File: config.mk
export PLATFORM = asap7
export DESIGN_NAME = lsm_reg_sequencer
export DESIGN_NICKNAME = d
export VERILOG_FILES = /design/src/rtl/lsm_reg_sequencer.sv
export SDC_FILE = /design/constraint.sdc
export NUM_CORES = 1
export LEC_CHECK = 0
export BUFFER_PORTS_ARGS = -buffer_cell BUFx2_ASAP7_75t_R
export CAP_MARGIN = 20
export CORE_MARGIN = 3
export CORE_UTILIZATION = 50
export CORNER = TC
export CTS_BUF_LIST = BUFx4_ASAP7_75t_R BUFx8_ASAP7_75t_R
export DETAILED_ROUTE_END_ITERATION = 6
export PLACE_DENSITY = 0.73
export SYNTH_ARGS = -nofsm -noshare
export SYNTH_HDL_FRONTEND = slang
export SYNTH_SLANG_ARGS = --single-unit
File: constraint.sdc
# times in ps, capacitances in fF
create_clock -name clk -period 2130 [get_ports clk]
set_input_delay 213 -clock clk [delete_from_list [all_inputs] [get_ports clk]]
set_output_delay 213 -clock clk [all_outputs]
set_load 2 [all_outputs]
File: src/rtl/lsm_reg_sequencer.sv
`default_nettype none
// ============================================================================
// Module      : lsm_reg_sequencer
// Description : Register-list sequencer for ARM LDM/STM. On start it decodes
//               the instruction (P,U,W,L,Rn,list) and then presents one
//               register number plus word address per transfer, lowest
//               register at lowest address, advancing on each memory ack.
//               It finishes with a one-cycle done pulse carrying the base
//               write-back value.
// Ports       : clk        - rising-edge clock
//               reset      - asynchronous active-high reset
//               start      - begin a sequence (sampled only in IDLE)
//               ir         - instruction: [24]P [23]U [21]W [20]L
//                            [19:16]Rn [15:0]list
//               base_addr  - current value of Rn, sampled with start
//               next       - current transfer completed, advance
//               busy       - high in XFER and FIN
//               xfer_valid - reg_num/addr describe a pending transfer
//               reg_num    - register for the current transfer
//               addr       - word address for the current transfer
//               load       - latched L bit (1 = LDM, 0 = STM)
//               rn         - latched base register number
//               reg_count  - number of registers in the latched list
//               done       - one-cycle end-of-sequence pulse
//               wb_en      - with done: write wb_addr back to rn
//               wb_addr    - final base value
// Revision    : 1.0 - initial release
// ============================================================================
module lsm_reg_sequencer #(
  parameter int ADDR_W     = 32,
  parameter int WORD_BYTES = 4
) (
  input  logic              clk,
  input  logic              reset,
  input  logic              start,
  input  logic [31:0]       ir,
  input  logic [ADDR_W-1:0] base_addr,
  input  logic              next,
  output logic              busy,
  output logic              xfer_valid,
  output logic [3:0]        reg_num,
  output logic [ADDR_W-1:0] addr,
  output logic              load,
  output logic [3:0]        rn,
  output logic [4:0]        reg_count,
  output logic              done,
  output logic              wb_en,
  output logic [ADDR_W-1:0] wb_addr
);

  localparam logic [1:0] c_st_idle = 2'd0;
  localparam logic [1:0] c_st_xfer = 2'd1;
  localparam logic [1:0] c_st_fin  = 2'd2;

  localparam logic [ADDR_W-1:0] c_stride = ADDR_W'(WORD_BYTES);

  logic [1:0]        r_state;
  logic [1:0]        w_next_state;

  logic [15:0]       r_list;
  logic [ADDR_W-1:0] r_addr;
  logic [ADDR_W-1:0] r_wb_addr;
  logic              r_load;
  logic              r_w;
  logic [3:0]        r_rn;
  logic [4:0]        r_count;

  logic [4:0]        w_count;
  logic [ADDR_W-1:0] w_span;
  logic [ADDR_W-1:0] w_start_addr;
  logic [ADDR_W-1:0] w_wb_addr;
  logic [3:0]        w_lowest;
  logic [15:0]       w_list_rest;
  logic              w_accept;

  // Condition codes, the LDM/STM opcode field and the S bit are decoded
  // upstream; this block only needs P,U,W,L,Rn and the list.
  logic w_unused_ir;
  assign w_unused_ir = &{1'b0, ir[31:25], ir[22]};

  // --------------------------------------------------------------------------
  // Decode of the incoming instruction (used only at the start edge)
  // --------------------------------------------------------------------------
  always_comb begin
    w_count = 5'd0;
    for (int i = 0; i < 16; i++) begin
      w_count = w_count + {4'd0, ir[i]};
    end
  end

  assign w_span = c_stride * ADDR_W'(w_count);

  // Start address by addressing mode {P,U}; the block always walks upward,
  // so the decrementing modes start at the bottom of the span.
  always_comb begin
    w_start_addr = base_addr;
    case ({ir[24], ir[23]})
      2'b01:   w_start_addr = base_addr;                      // IA
      2'b11:   w_start_addr = base_addr + c_stride;           // IB
      2'b00:   w_start_addr = base_addr - w_span + c_stride;  // DA
      default: w_start_addr = base_addr - w_span;             // DB
    endcase
  end

  assign w_wb_addr = ir[23] ? (base_addr + w_span) : (base_addr - w_span);

  // --------------------------------------------------------------------------
  // Remaining-list handling
  // --------------------------------------------------------------------------
  // Scanning downward leaves the lowest set bit as the final assignment.
  always_comb begin
    w_lowest = 4'd0;
    for (int i = 15; i >= 0; i--) begin
      if (r_list[i]) begin
        w_lowest = 4'(i);
      end
    end
  end

  // x & (x-1) clears exactly the lowest set bit.
  assign w_list_rest = r_list & (r_list - 16'd1);
  assign w_accept    = (r_state == c_st_xfer) && next;

  // --------------------------------------------------------------------------
  // FSM: state register
  // --------------------------------------------------------------------------
  always_ff @(posedge clk or posedge reset) begin
    if (reset) begin
      r_state <= c_st_idle;
    end else begin
      r_state <= w_next_state;
    end
  end

  // --------------------------------------------------------------------------
  // FSM: next-state logic
  // --------------------------------------------------------------------------
  always_comb begin
    w_next_state = r_state;
    case (r_state)
      c_st_idle: begin
        if (start) begin
          w_next_state = (w_count != 5'd0) ? c_st_xfer : c_st_fin;
        end
      end
      c_st_xfer: begin
        if (next && (w_list_rest == 16'd0)) begin
          w_next_state = c_st_fin;
        end
      end
      c_st_fin: begin
        w_next_state = c_st_idle;
      end
      default: begin
        w_next_state = c_st_idle;
      end
    endcase
  end

  // --------------------------------------------------------------------------
  // FSM: outputs
  // --------------------------------------------------------------------------
  always_comb begin
    busy       = 1'b0;
    xfer_valid = 1'b0;
    done       = 1'b0;
    wb_en      = 1'b0;
    case (r_state)
      c_st_xfer: begin
        busy       = 1'b1;
        xfer_valid = 1'b1;
      end
      c_st_fin: begin
        busy  = 1'b1;
        done  = 1'b1;
        wb_en = r_w;
      end
      default: begin
        busy = 1'b0;
      end
    endcase
  end

  assign reg_num   = w_lowest;
  assign addr      = r_addr;
  assign load      = r_load;
  assign rn        = r_rn;
  assign reg_count = r_count;
  assign wb_addr   = r_wb_addr;

  // --------------------------------------------------------------------------
  // Datapath registers
  // --------------------------------------------------------------------------
  always_ff @(posedge clk or posedge reset) begin
    if (reset) begin
      r_list    <= 16'd0;
      r_addr    <= '0;
      r_wb_addr <= '0;
      r_load    <= 1'b0;
      r_w       <= 1'b0;
      r_rn      <= 4'd0;
      r_count   <= 5'd0;
    end else if ((r_state == c_st_idle) && start) begin
      r_list    <= ir[15:0];
      r_addr    <= w_start_addr;
      r_wb_addr <= w_wb_addr;
      r_load    <= ir[20];
      r_w       <= ir[21];
      r_rn      <= ir[19:16];
      r_count   <= w_count;
    end else if (w_accept) begin
      r_list <= w_list_rest;
      r_addr <= r_addr + c_stride;
    end
  end

endmodule
`default_nettype wire

==> summary.txt, run 1 <==
Die
  – Placement Rows: 59
  – Die ar.: 498.7 sq um
  – Initial Util: 51.34%
  – Die X: 22.33 um
  – # IOs: 150
  – Placeable Area: 259.8 sq um
  – Die height: 22.33 um

CTS
  – Post-CTS Setup Inserts: 0
  – CTS clk-pin slew, worst paths: 34 ps
  – CTS max path bufs: 2
  – Clock sinks: 93
  – CTS buffer count: 9
  – Worst-skew pair later-pin latency: 72 ps
  – CTS root buf: BUFx4
  – Post-CTS resize count: 0
  – CTS tree: built
  – CTS Hold Bufs: 0
  – H-tree Lvls: 3

Routing
  – Vias per cell: 7.780
  – Iteration-0 DRC count of the detailed router: 252
  – Drt pass-1 iters: 4
  – Antenna viol nets, final: 0
  – DR vias: 10,820
  – WL/cell: 2.530 um
  – Number of remaining DRC errors: 0
  – Total routed wirelength: 3519 um

Timing
  – Worst clock skew: 6.910 ps
  – Minimum clock period: 1374 ps
  – Endpoints failing setup: 0
  – Unrepaired setup endpoints after global routing: false
  – Post-Route Setup TNS: 0 ps
  – Final Hold Violating Endpoints: 0
  – Slew @ Worst Pin: 181.5 ps
  – Final Slew Violations: 0
  – Relative slew slack: 43.27%
  – Final Cycle Share: 64.50%
  – Final worst slack: 756.2 ps
  – Maximum clock rate: 0.7279 GHz

Logic synthesis
  – Async SR Flop Fraction: 100.0%
  – Cell area after synthesis: 133.4 sq um
  – Top_reg_cell synth: DFFASRHQNx1
  – Synthesis warning total: 1
  – Synth Register Bits: 93
  – Post-synthesis cell type count: 41
  – Post-Syn Instances: 1,091
  – Avg Inst Size Synth: 0.1223 sq um
  – Post-synthesis sequential area ratio: 26.43%

Min path
  – Hold Crit Depth: 1
  – Hold_sp: wb_addr[4]
  – Worst hold path class: reg -> reg
  – Endpoint of the worst hold path: wb_addr[4]

Finish
  – ANT cells: 0
  – Most common cell after layout, fill and taps aside: BUFx2
  – Final Util: 57.25%
  – Area grow syn2layout: 11.51%
  – Finished Layout Cells: 1,391
  – Layout cell share with drive strength beyond 1: 34.17%
  – Most frequent cells in the layout: BUFx2 (141), INVx1 (140), AO21x1 (120)
  – Nets: 1,351

Setup path
  – Worst path cell trace: BUFx2, FAx1, FAx1, INVx1, FAx1, FAx1, INVx1, FAx1, INVx1, FAx1, FAx1, INVx1, AOI211x1, OAI21x1, OR2x2, AND2x2, NOR2x1, AND3x1, OA211x2, AO21x1, XOR2x2, AO21x1
  – Crit Path Max Fanout: 16
  – CP most frequent cell: FAx1
  – Worst reg2reg startpoint: addr[2]
  – Cell depth of the worst setup path: 22
  – Worst path max stage delay: 129 ps
  – Crit. End Element: flop
  – Worst path bufs/invs: 5
  – R2R Path End: addr[31]
  – Arrival time at the worst endpoint: 1426 ps
  – Critical Path RT: 2183 ps
  – R2r setup slk: 1463 ps
  – Critical path type: in -> reg
  – CP delay by family, top: adder cells
  – CP max-delay cell: FAx1
  – Worst r2r path cells: 14
  – Type of origin of the critical path: primary input

Pwr
  – Leak pwr: 102.8 nW
  – Pwr dens: 2703 mW/mm^2
  – Worst VDD drop: 1.539 mV
  – Total power: 402.1 uW

GRT
  – Total Routing Usage GR: 8.217%
  – Vias in the first global route: 9,310
  – Total gr overflow: 0
  – Pin count of the biggest net entering global routing: 89
  – First-pass GRT wire length: 5335 um

Placement
  – Final HPWL DP: 2720 um
  – Place WS: 695.1 ps
  – Final Wtd Congestion: 0.5958
  – IO Port Bufs: 141
  – DP Cell Count: 1,375

Job
  – Max-cap check violation count: 0

Status
  – Status: complete, no violations
## Yosys cell counts (all sizes together) (2+ instances only)
cell / n / area (sq um)
AO32: 4 / 0.4666
NAND2: 38 / 3.324
BUF: 74 / 5.409
AND2: 40 / 3.499
AND5: 12 / 1.400
OA21: 37 / 3.776
OA33: 2 / 0.2916
XNOR2: 75 / 12.04
OA22: 5 / 0.7290
AOI22: 4 / 0.5832
AND3: 48 / 4.199
MAJ: 6 / 0.7873
NOR3: 5 / 0.8019
OR4: 20 / 2.041
OR5: 6 / 0.6998
OAI22: 6 / 0.8748
AOI211: 3 / 0.5249
DFFASRHQN: 93 / 35.25
OR2: 38 / 3.324
AO21: 120 / 10.50
NAND3: 4 / 0.6415
AOI21: 31 / 3.616
NOR2: 61 / 5.336
XOR2: 29 / 4.651
INV: 142 / 6.240
OR3: 59 / 5.161
AO22: 10 / 1.312
AO221: 23 / 3.353
OAI21: 24 / 2.799
AND4: 18 / 1.837
FA: 15 / 3.062
OA211: 33 / 3.849
## cell families after synthesis
logic type	count (synthesis)	share of synthesized area, %
buffers and inverters	216	8.734
adders and majority gates	21	2.886
xor gates and xnor gates	104	12.52
and+or+nand+nor	349	24.19
DFF	93	26.43
AOI/OAI and AO/OA	307	25.21
other	1	0.03279
## power by group
part	total (mW)	switching, mW	internal [mW]	leakage (nW)
registers	0.108	0.0217	0.0861	16.6
clock network	0.0320	0.0219	0.0101	2.10
logic	0.262	0.138	0.124	84.1
## worst max-delay path by stage
stage	to	startpoint	slack (ps)
6_report	addr[27]	ir[1]	756
5_1_grt	addr[27]	ir[1]	712
4_1_cts	addr[27]	ir[1]	771
3_5_place_dp	addr[27]	ir[1]	695
3_3_place_gp	addr[27]	ir[1]	704
2_1_floorplan	addr[30]	ir[7]	904
## per-stage QoR
step,hold slack [ps],instance area (sq um)
6_report,56.32,148.7
5_1_grt,59.26,148.7
4_1_cts,56.90,148.7
3_5_place_dp,58.28,146.4
3_3_place_gp,58.05,146.4
2_1_floorplan,56.03,137.4
## sequential cells by signal, summed over array words and instances, names as in the netlist
name       flops
rn             4
r_list        16
addr          32
wb_addr       32
r_w            1
r_state        2
load           1
reg_count      5
## routing by layer
metal,global-route usage (%),share of wire [%],wire length [um],vias to the layer above
M1,-,-,-,3979
M2,19.89,37,1311,5927
M3,14.22,42,1489,811
M4,3.467,15,529,105
M5,2.837,5.3,188,0
M6,0,0,0,0
M7,0,0,0,-
## area by class of cell
type / count / area [sq um]
clock inverter: 7 / 1.400
timing repair buffer: 148 / 10.95
sequential: 93 / 35.25
tie: 93 / 4.068
tap: 118 / 3.441
inverter: 142 / 6.269
multi-input combinational: 781 / 86.43
fill: 1489 / 111.1
clock buffer: 9 / 0.9185
No activity file was read; power rests on OpenSTA's default activity.
==> run 2, diff against run 1 <==
Clock period 2130 ps to 1375 ps, I/O delays scaled along.
==> run 2 against run 1 <==
  * Power is 55% higher
  * Critical path type unchanged
  * Flip-flop and latch count stayed put
  * Cell area is 0.17% lower
  * Sequential share of layout area hardly changed
  * Combinational power is 56% higher
  * Wire length is 0.34% higher
  * Critical endpoint is now addr[30]
  * Clock skew is 1.2 ps lower
==> summary.txt, run 2 (synthesis results as in run 1) <==
Status
  – Status: complete, no violations

Setup path
  – Arrival time at the worst endpoint: 1323 ps
  – Type of origin of the critical path: primary input
  – Critical path type: in -> reg
  – Crit. End Element: flop
  – Critical Path RT: 1428 ps
  – Crit Path Max Fanout: 10

Placement
  – IO Port Bufs: 141
  – DP Cell Count: 1,378
  – Final HPWL DP: 2726 um
  – Final Wtd Congestion: 0.5941
  – DP Area: 146.7 sq um

Die
  – Placement Rows: 59
  – Die height: 22.33 um
  – Die X: 22.33 um
  – # IOs: 150
  – Die ar.: 498.7 sq um
  – Initial Util: 51.34%
  – Placeable Area: 259.8 sq um

CTS
  – CTS Hold Bufs: 0
  – Post-CTS resize count: 0
  – Worst-skew pair later-pin latency: 70 ps
  – CTS buffer count: 9
  – CTS clk-pin slew, worst paths: 30 ps
  – H-tree Lvls: 3
  – Post-CTS Setup Inserts: 0
  – Clock sinks: 93
  – CTS max path bufs: 2
  – CTS tree: built
  – CTS root buf: BUFx4

Timing
  – Minimum clock period: 1270 ps
  – Final Hold Violating Endpoints: 0
  – Final Slew Violations: 0
  – Unrepaired setup endpoints after global routing: false
  – Post-Route Setup TNS: 0 ps
  – Endpoints failing setup: 0
  – Final Cycle Share: 92.37%
  – Slew @ Worst Pin: 223.9 ps
  – Maximum clock rate: 0.7873 GHz
  – Relative slew slack: 30.02%
  – Worst clock skew: 5.677 ps

Job
  – Max-cap check violation count: 0

Finish
  – # fillers: 1,479
  – Nets: 1,354
  – Final Util: 57.16%
  – Most common cell after layout, fill and taps aside: BUFx2
  – Final Cell Area: 148.5 sq um
  – Finished Layout Cells: 1,394
  – Area grow syn2layout: 11.32%
  – Most frequent cells in the layout: BUFx2 (141), INVx1 (140), AO21x1 (120)
  – ANT cells: 0
  – Layout cell share with drive strength beyond 1: 34.33%

Routing
  – Drt pass-1 iters: 4
  – M2 wire length: 1289 um
  – Iteration-0 DRC count of the detailed router: 351
  – Total routed wirelength: 3531 um
  – DR vias: 10,880
  – M4 WL: 532 um
  – M3 wire length: 1530 um
  – Vias per cell: 7.801
  – Number of remaining DRC errors: 0
  – Antenna viol nets, final: 0
  – WL/cell: 2.533 um

GRT
  – Pin count of the biggest net entering global routing: 89
  – Vias in the first global route: 9,409
  – Total gr overflow: 0
  – Total Routing Usage GR: 8.200%
  – First-pass GRT wire length: 5328 um

Min path
  – Worst hold path class: reg -> reg

Pwr
  – Leak pwr: 103.0 nW
  – Worst VDD drop: 2.591 mV
  – Total power: 621.8 uW
  – Pwr dens: 4188 mW/mm^2
run 2: changes by cell type in the layout (fill, tap and decap cells not counted), sizes merged:
cell / change
INV: +1
BUF: +4
CKINVDC: -2
run 2: critical path, stage by stage:
cell     delay (ps)
BUFx2            20
FAx1            101
FAx1             57
INVx1            33
FAx1             94
FAx1            130
INVx1            26
FAx1             98
INVx1            40
FAx1             67
FAx1             77
INVx1            22
AO21x1           34
AND2x2           30
NAND2x1           9
AO21x1           29
AO21x1           33
OR3x1            45
NOR2x1           35
AND3x1           69
AND3x1           50
AND4x1           36
XOR2x2           24
OA21x2           20
run 2: power breakdown:
group | switching [mW] | total, mW | internal (mW) | leakage (nW)
clock | 0.0318 | 0.0474 | 0.0156 | 1.88
sequential | 0.0333 | 0.167 | 0.133 | 16.6
combinational | 0.215 | 0.408 | 0.193 | 84.6
total | 0.280 | 0.622 | 0.342 | 103
run 2: routing by layer:
| layer | track usage [%] | vias up | part of all wire [%] |
|---|---|---|---|
| M5 | 2.665 | 4 | 5.0 |
| M7 | 0 | - | 0 |
| M3 | 14.40 | 816 | 43 |
| M2 | 19.23 | 5952 | 37 |
| M1 | - | 3986 | - |
| M4 | 4.042 | 117 | 15 |
| M6 | 0 | 0 | 0 |
run 2: final timing paths:
kind	endpoint	slack [ps]	startpoint	depth (start not counted)
setup / recovery	addr[30]	105	ir[1]	24
hold / removal	wb_addr[3]	56	wb_addr[3]	1
setup reg to reg	addr[31]	713	addr[2]	14
hold reg to reg	wb_addr[3]	56	wb_addr[3]	1
max in group asynchronous	wb_addr[12]	1140	reset	3
min in group asynchronous	wb_addr[7]	83	reset	2
run 2: layout make-up:
type | count | area [sq um] | share of cell area [%]
Tie cell | 93 | 4.068 | 2.740
Inverter | 142 | 6.269 | 4.222
Clock buffer | 10 | 1.021 | 0.6874
Clock inverter | 6 | 0.7873 | 0.5302
Tap cell | 118 | 3.441 | 2.317
Sequential cell | 93 | 35.25 | 23.74
Timing Repair Buffer | 151 | 11.21 | 7.551
Multi-Input combinational cell | 781 | 86.43 | 58.21
run 2: metrics by stage:
| step | setup WS [ps] | hold slack [ps] |
|---|---|---|
| 2_1_floorplan | 224.1 | 56.03 |
| 3_3_place_gp | 70.50 | 57.57 |
| 3_5_place_dp | 46.90 | 58.31 |
| 4_1_cts | 117.5 | 56.84 |
| 5_1_grt | 58.40 | 58.13 |
| 6_report | 104.9 | 56.48 |
==> run 3, diff against run 2 <==
Clock period 1375 ps to 1650 ps, I/O delays scaled along.
==> run 3 against run 2 <==
  * Utilization decreased by 0.084 points
  * Cell area is 0.15% lower
  * Flip-flop and latch count did not move
  * Sequential power shrank 17%
  * Global-route usage down 0.052 points
  * Largest cell class unchanged
  * Register-to-register slack better by 280 ps
  * Worst hold slack better by 0.12 ps
  * Non-clock buffer count is 4 lower
  * Combinational power fell by 17%
  * Wire length shrank 0.57%
==> summary.txt, run 3 (synthesis results as in run 1) <==
Status
  – Status: complete, no violations

Routing
  – Drt pass-1 iters: 4
  – Vias per cell: 7.802
  – M3 wire length: 1517 um
  – Iteration-0 DRC count of the detailed router: 313
  – Total routed wirelength: 3511 um
  – M2 wire length: 1286 um
  – DR vias: 10,850
  – M4 WL: 546 um
  – WL/cell: 2.526 um
  – Antenna viol nets, final: 0
  – Number of remaining DRC errors: 0

Min path
  – Worst hold path class: reg -> reg
  – Hold Crit Depth: 1
  – Hold_sp: wb_addr[4]
  – Endpoint of the worst hold path: wb_addr[4]

CTS
  – Post-CTS Setup Inserts: 0
  – CTS buffer count: 9
  – CTS root buf: BUFx4
  – CTS Hold Bufs: 0
  – CTS tree: built
  – Worst-skew pair later-pin latency: 69 ps
  – Clock sinks: 93
  – CTS max path bufs: 2
  – CTS clk-pin slew, worst paths: 30 ps
  – H-tree Lvls: 3
  – Post-CTS resize count: 0

Timing
  – Hold_ws: 56.60 ps
  – Endpoints failing setup: 0
  – Final worst slack: 331.8 ps
  – Final Slew Violations: 0
  – Relative slew slack: 19.52%
  – Worst clock skew: 6.209 ps
  – Final Hold Violating Endpoints: 0
  – Maximum clock rate: 0.7586 GHz
  – Unrepaired setup endpoints after global routing: false
  – Post-Route Setup TNS: 0 ps
  – Minimum clock period: 1318 ps
  – Slew @ Worst Pin: 257.5 ps
  – Final Cycle Share: 79.89%

Finish
  – Final Util: 57.07%
  – Nets: 1,350
  – Final Cell Area: 148.3 sq um
  – Area grow syn2layout: 11.16%
  – Finished Layout Cells: 1,390
  – Most common cell after layout, fill and taps aside: BUFx2
  – Layout cell share with drive strength beyond 1: 34.12%
  – Most frequent cells in the layout: BUFx2 (141), INVx1 (140), AO21x1 (120)
  – ANT cells: 0

Setup path
  – Crit. Startpoint: ir[1]
  – R2r setup slk: 990 ps
  – R2R Path End: addr[31]
  – Worst reg2reg startpoint: addr[2]
  – Critical path type: in -> reg
  – Type of origin of the critical path: primary input
  – Critical Path RT: 1699 ps
  – Arrival time at the worst endpoint: 1367 ps
  – Worst r2r path cells: 14
  – Crit Path Max Fanout: 16
  – Crit. End Element: flop

Placement
  – IO Port Bufs: 141
  – DP Area: 146.3 sq um
  – DP Cell Count: 1,374
  – Final Wtd Congestion: 0.5924
  – Final HPWL DP: 2734 um
  – Place WS: 272.7 ps

Die
  – Die height: 22.33 um
  – Die X: 22.33 um
  – Placement Rows: 59
  – Placeable Area: 259.8 sq um
  – Die ar.: 498.7 sq um
  – # IOs: 150
  – Initial Util: 51.34%

GRT
  – Pin count of the biggest net entering global routing: 75
  – Total gr overflow: 0
  – Vias in the first global route: 9,163
  – Total Routing Usage GR: 8.148%
  – First-pass GRT wire length: 5285 um

Pwr
  – Leak pwr: 102.2 nW
  – Total power: 515.9 uW
  – Worst VDD drop: 2.096 mV
  – Pwr dens: 3479 mW/mm^2

Job
  – Max-cap check violation count: 0
[run 3: cell types whose count changed in the layout (fill, tap and decap cells not counted), sizes merged]
cell     delta
BUF         -4
INV         -1
CKINVDC     +1
[run 3: how the worst max path moves through the flow]
stage and to:
6_report addr[27], 5_1_grt addr[27], 4_1_cts addr[27], 3_5_place_dp addr[27], 3_3_place_gp addr[27], 2_1_floorplan addr[30]
[run 3: layout make-up]
type                       count  area (sq um)
clock buffer                  10         1.021
clock inverter                 6        0.9769
fill                        1479         111.5
inverter                     142         6.269
multi-input combinational    781         86.43
sequential                    93         35.25
tap                          118         3.441
tie                           93         4.068
timing repair buffer         147         10.80
[run 3: routing by layer]
metal / global-route usage (%) / share of wire (%)
M5: 2.446 / 4.6
M7: 0 / 0
M3: 14.10 / 43
M2: 19.86 / 37
M4: 3.636 / 16
M6: 0 / 0
[run 3: power by group]
group	internal, mW	switching, mW	leakage (nW)
sequential	0.111	0.0278	16.6
clock	0.0130	0.0262	1.84
combinational	0.160	0.178	83.8
[run 3: critical path: stages]
cell and delay [ps]:
BUFx2 20, FAx1 99, FAx1 53, INVx1 31
FAx1 93, FAx1 127, INVx1 26, FAx1 100
INVx1 39, FAx1 68, FAx1 48, INVx1 25
AOI211x1 65, OAI21x1 98, OR2x2 53, AND2x2 30
NOR2x1 28, AND3x1 54, OA211x2 60, AO21x1 24
XOR2x2 35, AO21x1 19
